<file path="src/rtl/cc_pkg.sv">
// Shared types and constants for the condition-code generator.
package cc_pkg;

  parameter int unsigned DataWDefault = 16;

  // Packed so that bit 0 is LT; a 3-bit branch condition field indexes it directly.
  typedef struct packed {
    logic ne;
    logic eq;
    logic ge;
    logic le;
    logic gt;
    logic lt;
  } flags_t;

  localparam logic [2:0] CondLt = 3'd0;
  localparam logic [2:0] CondGt = 3'd1;
  localparam logic [2:0] CondLe = 3'd2;
  localparam logic [2:0] CondGe = 3'd3;
  localparam logic [2:0] CondEq = 3'd4;
  localparam logic [2:0] CondNe = 3'd5;

endpackage

</file>
<file path="src/rtl/cc_compare.sv">
// Maps a sign-extended difference to the six condition flags.
module cc_compare
  import cc_pkg::*;
#(
  parameter int unsigned DATA_W = DataWDefault
) (
  input  logic [DATA_W:0] diff,
  output flags_t          flags
);

  logic lt;
  logic eq;

  // diff is one bit wider than the operands, so its MSB is the true sign.
  assign lt = diff[DATA_W];
  assign eq = (diff == '0);

  always_comb begin
    flags    = '0;
    flags.lt = lt;
    flags.eq = eq;
    flags.gt = ~lt & ~eq;
    flags.le = lt | eq;
    flags.ge = ~lt;
    flags.ne = ~eq;
  end

endmodule

</file>
<file path="src/rtl/cc_flags.sv">
// Two-stage compare pipeline holding branch condition flags, with decode stall and stall counter.
module cc_flags
  import cc_pkg::*;
#(
  parameter int unsigned DATA_W = DataWDefault,
  parameter int unsigned CNT_W  = 16
) (
  input  logic              clk,
  input  logic              rst_n,
  input  logic              cmp_valid,
  input  logic [DATA_W-1:0] cmp_a,
  input  logic [DATA_W-1:0] cmp_b,
  input  logic              flush,
  input  logic              br_query,
  output logic              EQ,
  output logic              LT,
  output logic              GT,
  output logic              LE,
  output logic              GE,
  output logic              NE,
  output logic              flags_valid,
  output logic              br_stall,
  output logic [CNT_W-1:0]  stall_cnt
);

  logic [DATA_W:0]  diff_d;
  logic [DATA_W:0]  diff_q;
  logic             s1_valid_q;
  flags_t           cmp_flags;
  flags_t           flags_q;
  logic             flags_valid_q;
  logic [CNT_W-1:0] stall_cnt_q;

  assign diff_d = {cmp_a[DATA_W-1], cmp_a} - {cmp_b[DATA_W-1], cmp_b};

  always_ff @(posedge clk or negedge rst_n) begin
    if (!rst_n) begin
      s1_valid_q <= 1'b0;
      diff_q     <= '0;
    end else begin
      s1_valid_q <= cmp_valid & ~flush;
      if (cmp_valid && !flush) begin
        diff_q <= diff_d;
      end
    end
  end

  cc_compare #(
    .DATA_W (DATA_W)
  ) u_compare (
    .diff  (diff_q),
    .flags (cmp_flags)
  );

  always_ff @(posedge clk or negedge rst_n) begin
    if (!rst_n) begin
      flags_q       <= '0;
      flags_valid_q <= 1'b0;
    end else if (s1_valid_q && !flush) begin
      flags_q       <= cmp_flags;
      flags_valid_q <= 1'b1;
    end
  end

  // Flags are stale while any compare is in stage 1 or entering it.
  assign br_stall = br_query & ~flush & (cmp_valid | s1_valid_q);

  always_ff @(posedge clk or negedge rst_n) begin
    if (!rst_n) begin
      stall_cnt_q <= '0;
    end else if (br_stall && (stall_cnt_q != '1)) begin
      stall_cnt_q <= stall_cnt_q + 1'b1;
    end
  end

  assign LT          = flags_q.lt;
  assign EQ          = flags_q.eq;
  assign GT          = flags_q.gt;
  assign LE          = flags_q.le;
  assign GE          = flags_q.ge;
  assign NE          = flags_q.ne;
  assign flags_valid = flags_valid_q;
  assign stall_cnt   = stall_cnt_q;

endmodule
</file>
<file path="config.mk">
export PLATFORM = asap7
export DESIGN_NAME = cc_flags
export DESIGN_NICKNAME = d
export VERILOG_FILES = /design/src/rtl/cc_pkg.sv /design/src/rtl/cc_compare.sv /design/src/rtl/cc_flags.sv
export SDC_FILE = /design/constraint.sdc
export NUM_CORES = 1
export LEC_CHECK = 0
export ABC_AREA = 1
export BUFFER_PORTS_ARGS = -buffer_cell BUFx4_ASAP7_75t_R
export CAP_MARGIN = 5
export CORE_MARGIN = 2
export CORE_UTILIZATION = 35
export CORNER = BC
export DETAILED_ROUTE_END_ITERATION = 10
export SLEW_MARGIN = 10
export SYNTH_ARGS = -nofsm -noshare
export SYNTH_HDL_FRONTEND = slang
export SYNTH_HIERARCHICAL = 1
export SYNTH_MINIMUM_KEEP_SIZE = 0
export SYNTH_SLANG_ARGS = --single-unit
</file>
<file path="constraint.sdc">
# times in ps, capacitances in fF
create_clock -name clk -period 540 [get_ports clk]
set_input_delay 108 -clock clk [delete_from_list [all_inputs] [get_ports clk]]
set_output_delay 108 -clock clk [all_outputs]
set_load 0.5 [all_outputs]
</file>
==> results of run 1 <==
-- power by group through the flow --
stage                      Clock, W  Combinational [W]  Sequential, W
after floorplan                   0           0.000144       0.000142
after global placement            0           0.000187       0.000144
after detailed placement          0           0.000188       0.000145
after CTS                 0.0000775           0.000188       0.000142
after global routing      0.0000811           0.000196       0.000143
final                     0.0000757           0.000186       0.000141
-- final cells by class --
class,count,area [µm²]
clock buffers,6,0.744
flip-flops and latches,41,15.5
clock inverters,2,0.146
fillers,774,81.4
multi-input cells,284,32.4
repair buffers,60,6.12
inverters,96,4.29
tie cells,41,1.79
well taps,88,2.57
-- synth_stat cells (all sizes together) (2+ instances only) --
master	number
AND2	4
NAND3	5
AOI22	2
NOR3	3
INV	96
OAI21	34
DFFASRHQN	41
AO21	22
XNOR2	11
NOR2	61
OR2	2
NAND2	65
AND3	2
OA21	7
FA	2
XOR2	31
AOI21	26
AOI211	4
BUF	9
-- cells by family (layout without fill, tap and decap cells) --
family,Yosys count,count (layout)
AOI/OAI and AO/OA,96,96
xor gates and xnor gates,42,42
DFF,41,41
buffers and inverters,105,164
adders and majority gates,3,3
other,1,41
and+or+nand+nor,143,143
-- path summary, 6_finish.rpt --
check	end	slack, ps	cells after the start
worst max-delay path	br_stall	210	5
worst min-delay path	flags_valid	38	1
worst max register to register	stall_cnt[0]	313	7
worst min register to register	flags_valid	38	1
max in group asynchronous	stall_cnt[11]	441	1
min in group asynchronous	flags_valid	74	1
-- sequential cells by signal, summed over array words and instances, names as in the netlist --
name,cells
EQ,1
GE,1
GT,1
LE,1
LT,1
NE,1
diff_q,17
flags_valid,1
s1_valid_q,1
stall_cnt,16
-- per-layer routing --
metal	vias to the layer above	track usage, %	routed length (µm)
M5	0	1.70	43
M2	1806	9.95	385
M1	1450	-	-
M4	33	1.65	66
M6	0	0	0
M7	-	0	0
M3	91	7.63	387
-- stage by stage --
stage,instance area [µm²],power (W)
2_1_floorplan,54.7,0.000286
3_3_place_gp,62.7,0.000331
3_5_place_dp,62.7,0.000332
4_1_cts,63.6,0.000407
5_1_grt,63.6,0.000421
6_report,63.6,0.000403
==> results.cfg, run 1 <==
[status]
status = completed

[critical_path]
path_common_cell = BUFx4
cp_max_fo = 10
worstPathRequired_ps = 432
max_stage_delay_ps = 33
crit_buf_inv = 3
worst_setup_path_end_kind = output port
setup.worst_path.start_class = input port
critPathKind = in -> out
cp_top_family = buffers and inverters
cp-startpoint = flush
critPathSlowestCell = AOI21x1
arrival_ps = 222
worstPathCellList = BUFx4 > INVx1 > NAND2x1 > AOI21x1 > BUFx4
r2r-start = stall_cnt[5]

[timing]
max_freq_mhz = 3030
timing.final.hold_violations = 0
fin_skew_ps = 2.48
slew_headroom_pct = 46.2
fin_crit_ps = 330
final_max_slew_viol_count = 0
finalSetupViolations = 0
timing.hold.ws_ps = 37.8
tns_ps = 0
setup_ws_ps = 210
period_share_pct = 61.2
rsz0062_at_grt = no
tightest_slew_ps = 172

[placement]
pre_cts_ws_ps = 209
portBuffers = 60
gp_congestion = 0.500
placedCellCount = 610
place_hpwl_um = 766

[hold_path]
min_path_type = reg -> reg
min_from = flags_valid

[power_and_ir_drop]
sequentialPowerShare_pct = 35.1
power.density_nw_per_um2 = 6340
p_sw_share_pct = 37.3
p_int_w = 0.000253
p_leak_nw = 35.7
pwr-share-comb_pct = 46.1
ir_drop_v = 0.00141
p_sw_w = 0.000150
clkPwrFrac_pct = 18.8

[synthesis]
ys_top_cells_by_area = DFFASRHQNx1, NAND2x1, XOR2x2
synth.top_cell.area_share_pct = 29.4
post_synth_and_or_nand_nor_area_fraction_pct = 27.0
synthXorXnorAreaFrac_pct = 12.8
synth_area_um2 = 52.9
yosysTopAreaCell = DFFASRHQNx1
synthAdderAreaFrac_pct = 1.02
synth_comb_area_leader = simple AND/OR/NAND/NOR gates
async_flop_share_pct = 100
synth_compound_area_share_pct = 20.4
avgSynthCellArea_um2 = 0.123
synthCells = 431
ys.flop_type = DFFASRHQNx1
seq_area_frac_synth_pct = 29.4
yosysWarnings = 33
synth_cell_types = 31
ys_ff_latch = 41

[die]
die_h_um = 16.3
start_util_pct = 36.5
io_pins = 61
core_area_um2 = 145
die_w_um = 16.3
num_rows = 44
dieArea_um2 = 266

[drt]
wire_per_inst_um = 1.43
num_vias = 3380
via_per_inst = 5.47
drt_iter0_markers = 89
drc = 0
wl_um = 882
ant_nets = 0
drt_first_pass_iters = 3

[layout]
diodes = 0
utilization_pct = 43.8
final_common_cell = INVx1
area_growth_pct = 20.1
fin_cells = 618
drive_above_1_share_pct = 27.5
final_cell_mix = INVx1, BUFx4, NAND2x1
fin_nets = 568

[clock_network]
clk_pin_slew_worst_paths_ps = 18
cts-htree-levels = 2
cts.sinks = 41
clk_latency_ps = 43
hold_buffers = 0
root_buffer = BUFx4
cts_tree = built
cts_resized = 0
post-cts-setup-buffers = 0
cts.path.max_buffers = 2
numCtsBuffers = 5

[global_route]
grt_overflow = 0
first_global_vias = 3226
grtUsageTotal_pct = 4.27
grt_first_pass_wirelength_um = 1510
grt_max_degree = 42

[flow_run]
cap_violations = 0
No activity file was read; power rests on OpenSTA's default activity.
==> run 2, diff against run 1 <==
==> constraint.sdc (replaced) <==
# times in ps, capacitances in fF
create_clock -name clk -period 275 [get_ports clk]
set_input_delay 55 -clock clk [delete_from_list [all_inputs] [get_ports clk]]
set_output_delay 55 -clock clk [all_outputs]
set_load 0.5 [all_outputs]
==> run 2 against run 1 <==
Total power is 100% higher. Global-route usage up 0.12 points. Critical path depth is 2 higher. Die area did not move. Cell area grew 0.39%. Clock skew is 0.20 ps higher. Setup slack worse by 160 ps. Hold slack worse by 13 ps. Final cell count rose by 0.16%. Flip-flop and latch count unchanged. Sequential power is 97% higher. Non-clock buffer count grew 1.
==> results.cfg, run 2 (synthesized netlist as in run 1, its figures left out) <==
[placement]
portBuffers = 60
place_hpwl_um = 788
gp_congestion = 0.505
pre_cts_ws_ps = 10.2

[critical_path]
cp_max_fo = 8
worstPathRequired_ps = 303
setup.worst_path.start_class = flip-flop
cp-startpoint = stall_cnt[5]
arrival_ps = 254
worst_setup_path_end_kind = flip-flop
critPathKind = reg -> reg
r2r-start = stall_cnt[5]

[global_route]
grt_overflow = 0
grt_first_pass_wirelength_um = 1550
grt_max_degree = 42
grtUsageTotal_pct = 4.39
first_global_vias = 3408

[die]
num_rows = 44
dieArea_um2 = 266
core_area_um2 = 145
io_pins = 61
die_h_um = 16.3
die_w_um = 16.3
start_util_pct = 36.5

[status]
status = completed

[layout]
area_growth_pct = 20.6
top_register = diff_q
drive_above_1_share_pct = 27.7
largest_reg_flops = 17
fill_cells = 812
final_cell_mix = INVx1, BUFx4, NAND2x1
final_common_cell = INVx1
fin_nets = 569
diodes = 0

[timing]
period_share_pct = 82.2
tns_ps = 0
tightest_slew_ps = 76.5
final_max_slew_viol_count = 0
max_freq_mhz = 4420
fin_skew_ps = 2.68
slew_headroom_pct = 76.1
finalSetupViolations = 0
fin_crit_ps = 226
timing.final.hold_violations = 0
setup_ws_ps = 48.9
rsz0062_at_grt = no

[drt]
drt_iter0_markers = 75
via_per_inst = 5.51
wl_m2_um = 383
wire_per_inst_um = 1.46
wl_um = 905
ant_nets = 0
drc = 0
wl_m4_um = 68
num_vias = 3409
highest_layer = M5
wl_m3_um = 410
drt_first_pass_iters = 3

[clock_network]
cts_resized = 0
post-cts-setup-buffers = 0
cts.sinks = 41
cts_tree = built
cts.path.max_buffers = 2
numCtsBuffers = 5
root_buffer = BUFx4
hold_buffers = 0
clk_pin_slew_worst_paths_ps = 18
clk_latency_ps = 43
cts-htree-levels = 2

[power_and_ir_drop]
ir_drop_v = 0.00333
p_leak_nw = 36.0
power.density_nw_per_um2 = 12800

[flow_run]
cap_violations = 0

[hold_path]
min_path_type = in -> async
run 2: final timing paths:
kind                                  to  slack [ps]  cells after the start
max                         stall_cnt[0]          49                      7
min                          flags_valid          25                      1
max in group asynchronous  stall_cnt[14]         231                      1
max reg2reg                 stall_cnt[0]          49                      7
min in group clk              diff_q[14]          37                      3
min reg2reg                    diff_q[2]          38                      1
run 2: routing by layer:
layer / up-vias / global-route usage [%]
M7: - / 0
M6: 0 / 0
M5: 0 / 1.64
M4: 35 / 1.60
M3: 107 / 8.27
M2: 1815 / 9.93
M1: 1452 / -
run 2: metrics by stage:
stage / hold WS (ps) / cells / power [W] / util [%] / instance area [µm²]
finish: 24.5 / 619 / 0.000814 / 44.0 / 63.8
global route: 23.3 / 619 / 0.000848 / 44.0 / 63.8
CTS: 25.4 / 619 / 0.000822 / 44.0 / 63.8
detailed placement: 38.1 / 611 / 0.000653 / 43.3 / 62.8
global placement: 37.3 / 611 / 0.000650 / 43.3 / 62.8
floorplan: 36.0 / 471 / 0.000562 / - / 54.7
run 2: area by class of cell:
cell class                      instances  area [µm²]  area share (%)
Sequential cell                        41        15.5            24.4
Timing Repair Buffer                   61        6.21            9.73
Tap cell                               88        2.57            4.02
Tie cell                               41        1.79            2.81
Inverter                               96        4.29            6.72
Clock buffer                            8        1.05            1.64
Multi-Input combinational cell        284        32.4            50.7
run 2: where the power goes:
group | total (W) | switching [W] | internal [W]
combinational | 0.000365 | 0.000181 | 0.000184
sequential | 0.000278 | 0.0000381 | 0.000240
clock | 0.000171 | 0.0000738 | 0.0000971
total | 0.000814 | 0.000293 | 0.000521
run 2: worst max-delay path, stage by stage (launching register included):
cell         delay (ps)
DFFASRHQNx1          54
OR4x2                42
NOR3x2               15
NAND2x2              14
INVx3                 8
NAND2x2              13
AOI21x1              37
XOR2x1               24
==> run 3, diff against run 2 <==
==> constraint.sdc (replaced) <==
# times in ps, capacitances in fF
create_clock -name clk -period 210 [get_ports clk]
set_input_delay 42 -clock clk [delete_from_list [all_inputs] [get_ports clk]]
set_output_delay 42 -clock clk [all_outputs]
set_load 0.5 [all_outputs]
==> run 3 against run 2 <==
Sequential power increased by 28%. Sequential share of layout area decreased by 2.4 points. Via count increased by 8.2%. Maximum frequency increased by 13%. Non-clock buffer count increased by 76. Critical path depth increased by 2. Hold slack got worse by 14 ps. Die area unchanged. First-iteration DRC count increased by 28%. Largest power group unchanged.
==> results.cfg, run 3 (synthesized netlist as in run 1, its figures left out) <==
[status]
status = completed

[global_route]
grt_overflow = 0
grtUsageTotal_pct = 4.64
grt_max_degree = 42
grt_first_pass_wirelength_um = 1660
first_global_vias = 3749

[placement]
portBuffers = 60
gp_congestion = 0.520
place_hpwl_um = 833

[die]
dieArea_um2 = 266
num_rows = 44
core_area_um2 = 145
start_util_pct = 36.5
die_h_um = 16.3
die_w_um = 16.3
io_pins = 61

[critical_path]
worst_setup_path_end_kind = flip-flop
crit_buf_inv = 2
worstPathCellList = NOR2x2 > NAND2x2 > NOR3x2 > NAND2x2 > INVx3 > NAND2x2 > AOI21x1 > BUFx3 > OAI21x1
worstPathRequired_ps = 239
cp_max_fo = 7
setup.worst_path.start_class = flip-flop
arrival_ps = 230
max_stage_delay_ps = 54
cp_top_family = simple AND/OR/NAND/NOR gates
r2r-start = stall_cnt[1]
cp-startpoint = stall_cnt[1]
critPathSlowestCell = DFFASRHQNx1
critPathKind = reg -> reg
reg2reg_setup_slack_ps = 10
path_common_cell = NAND2x2

[layout]
final_common_cell = INVx1
top_register = diff_q
drive_above_1_share_pct = 37.4
final_cell_mix = INVx1, BUFx3, BUFx4
fin_nets = 645
diodes = 0
area_growth_pct = 33.9
largest_reg_flops = 17
fill_cells = 797

[clock_network]
root_buffer = BUFx4
clk_pin_slew_worst_paths_ps = 18
cts.path.max_buffers = 2
cts.sinks = 41
cts-htree-levels = 2
cts_resized = 0
cts_tree = built
clk_latency_ps = 42
hold_buffers = 0
numCtsBuffers = 5
post-cts-setup-buffers = 2

[timing]
final_max_slew_viol_count = 0
finalSetupViolations = 0
period_share_pct = 95.4
fin_skew_ps = 2.58
rsz0062_at_grt = no
max_freq_mhz = 4990
fin_crit_ps = 200
tightest_slew_ps = 80.3
timing.final.hold_violations = 0
slew_headroom_pct = 74.9
tns_ps = 0

[drt]
drc = 0
drt_first_pass_iters = 2
wire_per_inst_um = 1.36
drt_iter0_markers = 96
wl_um = 945
ant_nets = 0
via_per_inst = 5.31
num_vias = 3687

[power_and_ir_drop]
power.density_nw_per_um2 = 16200
p_int_w = 0.000746
p_total_w = 0.00114
clkPwrFrac_pct = 19.8
ir_drop_v = 0.00379
p_sw_w = 0.000399
sequentialPowerShare_pct = 31.1
p_leak_nw = 42.0
pwr-share-comb_pct = 49.1
p_sw_share_pct = 34.8

[flow_run]
cap_violations = 0

[hold_path]
min_path_type = in -> async
run 3: cell count changes in the layout (fill, tap and decap cells not counted), sizes merged:
cell,change
BUF,+76
run 3: power groups by stage:
stage                     Sequential, W  Clock, W  Combinational, W
final                          0.000356  0.000227          0.000563
after global routing           0.000359  0.000239          0.000593
after CTS                      0.000356  0.000230          0.000569
after detailed placement       0.000363         0          0.000565
after global placement         0.000362         0          0.000562
after floorplan                0.000366         0          0.000372
run 3: stage by stage:
stage | util (%) | setup WS, ps | cells | hold slack (ps) | area, µm²
6_report | 48.9 | 9.63 | 695 | 10.3 | 70.8
2_1_floorplan | - | -5.55 | 471 | 25.1 | 54.8
3_5_place_dp | 48.0 | -22.8 | 685 | 37.2 | 69.6
5_1_grt | 48.9 | 1.95 | 695 | 10.8 | 70.8
4_1_cts | 48.9 | 9.14 | 695 | 12.5 | 70.8
3_3_place_gp | 48.0 | -18.0 | 685 | 37.3 | 69.6
run 3: metal layers:
| layer | global-route usage [%] | wire length (µm) |
|---|---|---|
| M2 | 10.1 | 387 |
| M7 | 0 | 0 |
| M4 | 1.37 | 57 |
| M6 | 0 | 0 |
| M3 | 9.40 | 459 |
| M5 | 1.62 | 40 |
run 3: worst paths after layout:
path                                  to  cells after the start
min in group clk              s1_valid_q                      2
min reg2reg                  flags_valid                      1
max reg2reg                stall_cnt[12]                      9
min                          flags_valid                      1
max                        stall_cnt[12]                      9
max in group asynchronous  stall_cnt[10]                      1
run 3: area by class of cell:
cell class / instances / area, µm² / share of cell area [%]
Clock buffer: 8 / 1.09 / 1.54
Multi-Input combinational cell: 284 / 32.5 / 45.9
Tap cell: 88 / 2.57 / 3.62
Timing Repair Buffer: 137 / 13.0 / 18.4
Sequential cell: 41 / 15.5 / 21.9
Tie cell: 41 / 1.79 / 2.53
Inverter: 96 / 4.32 / 6.09
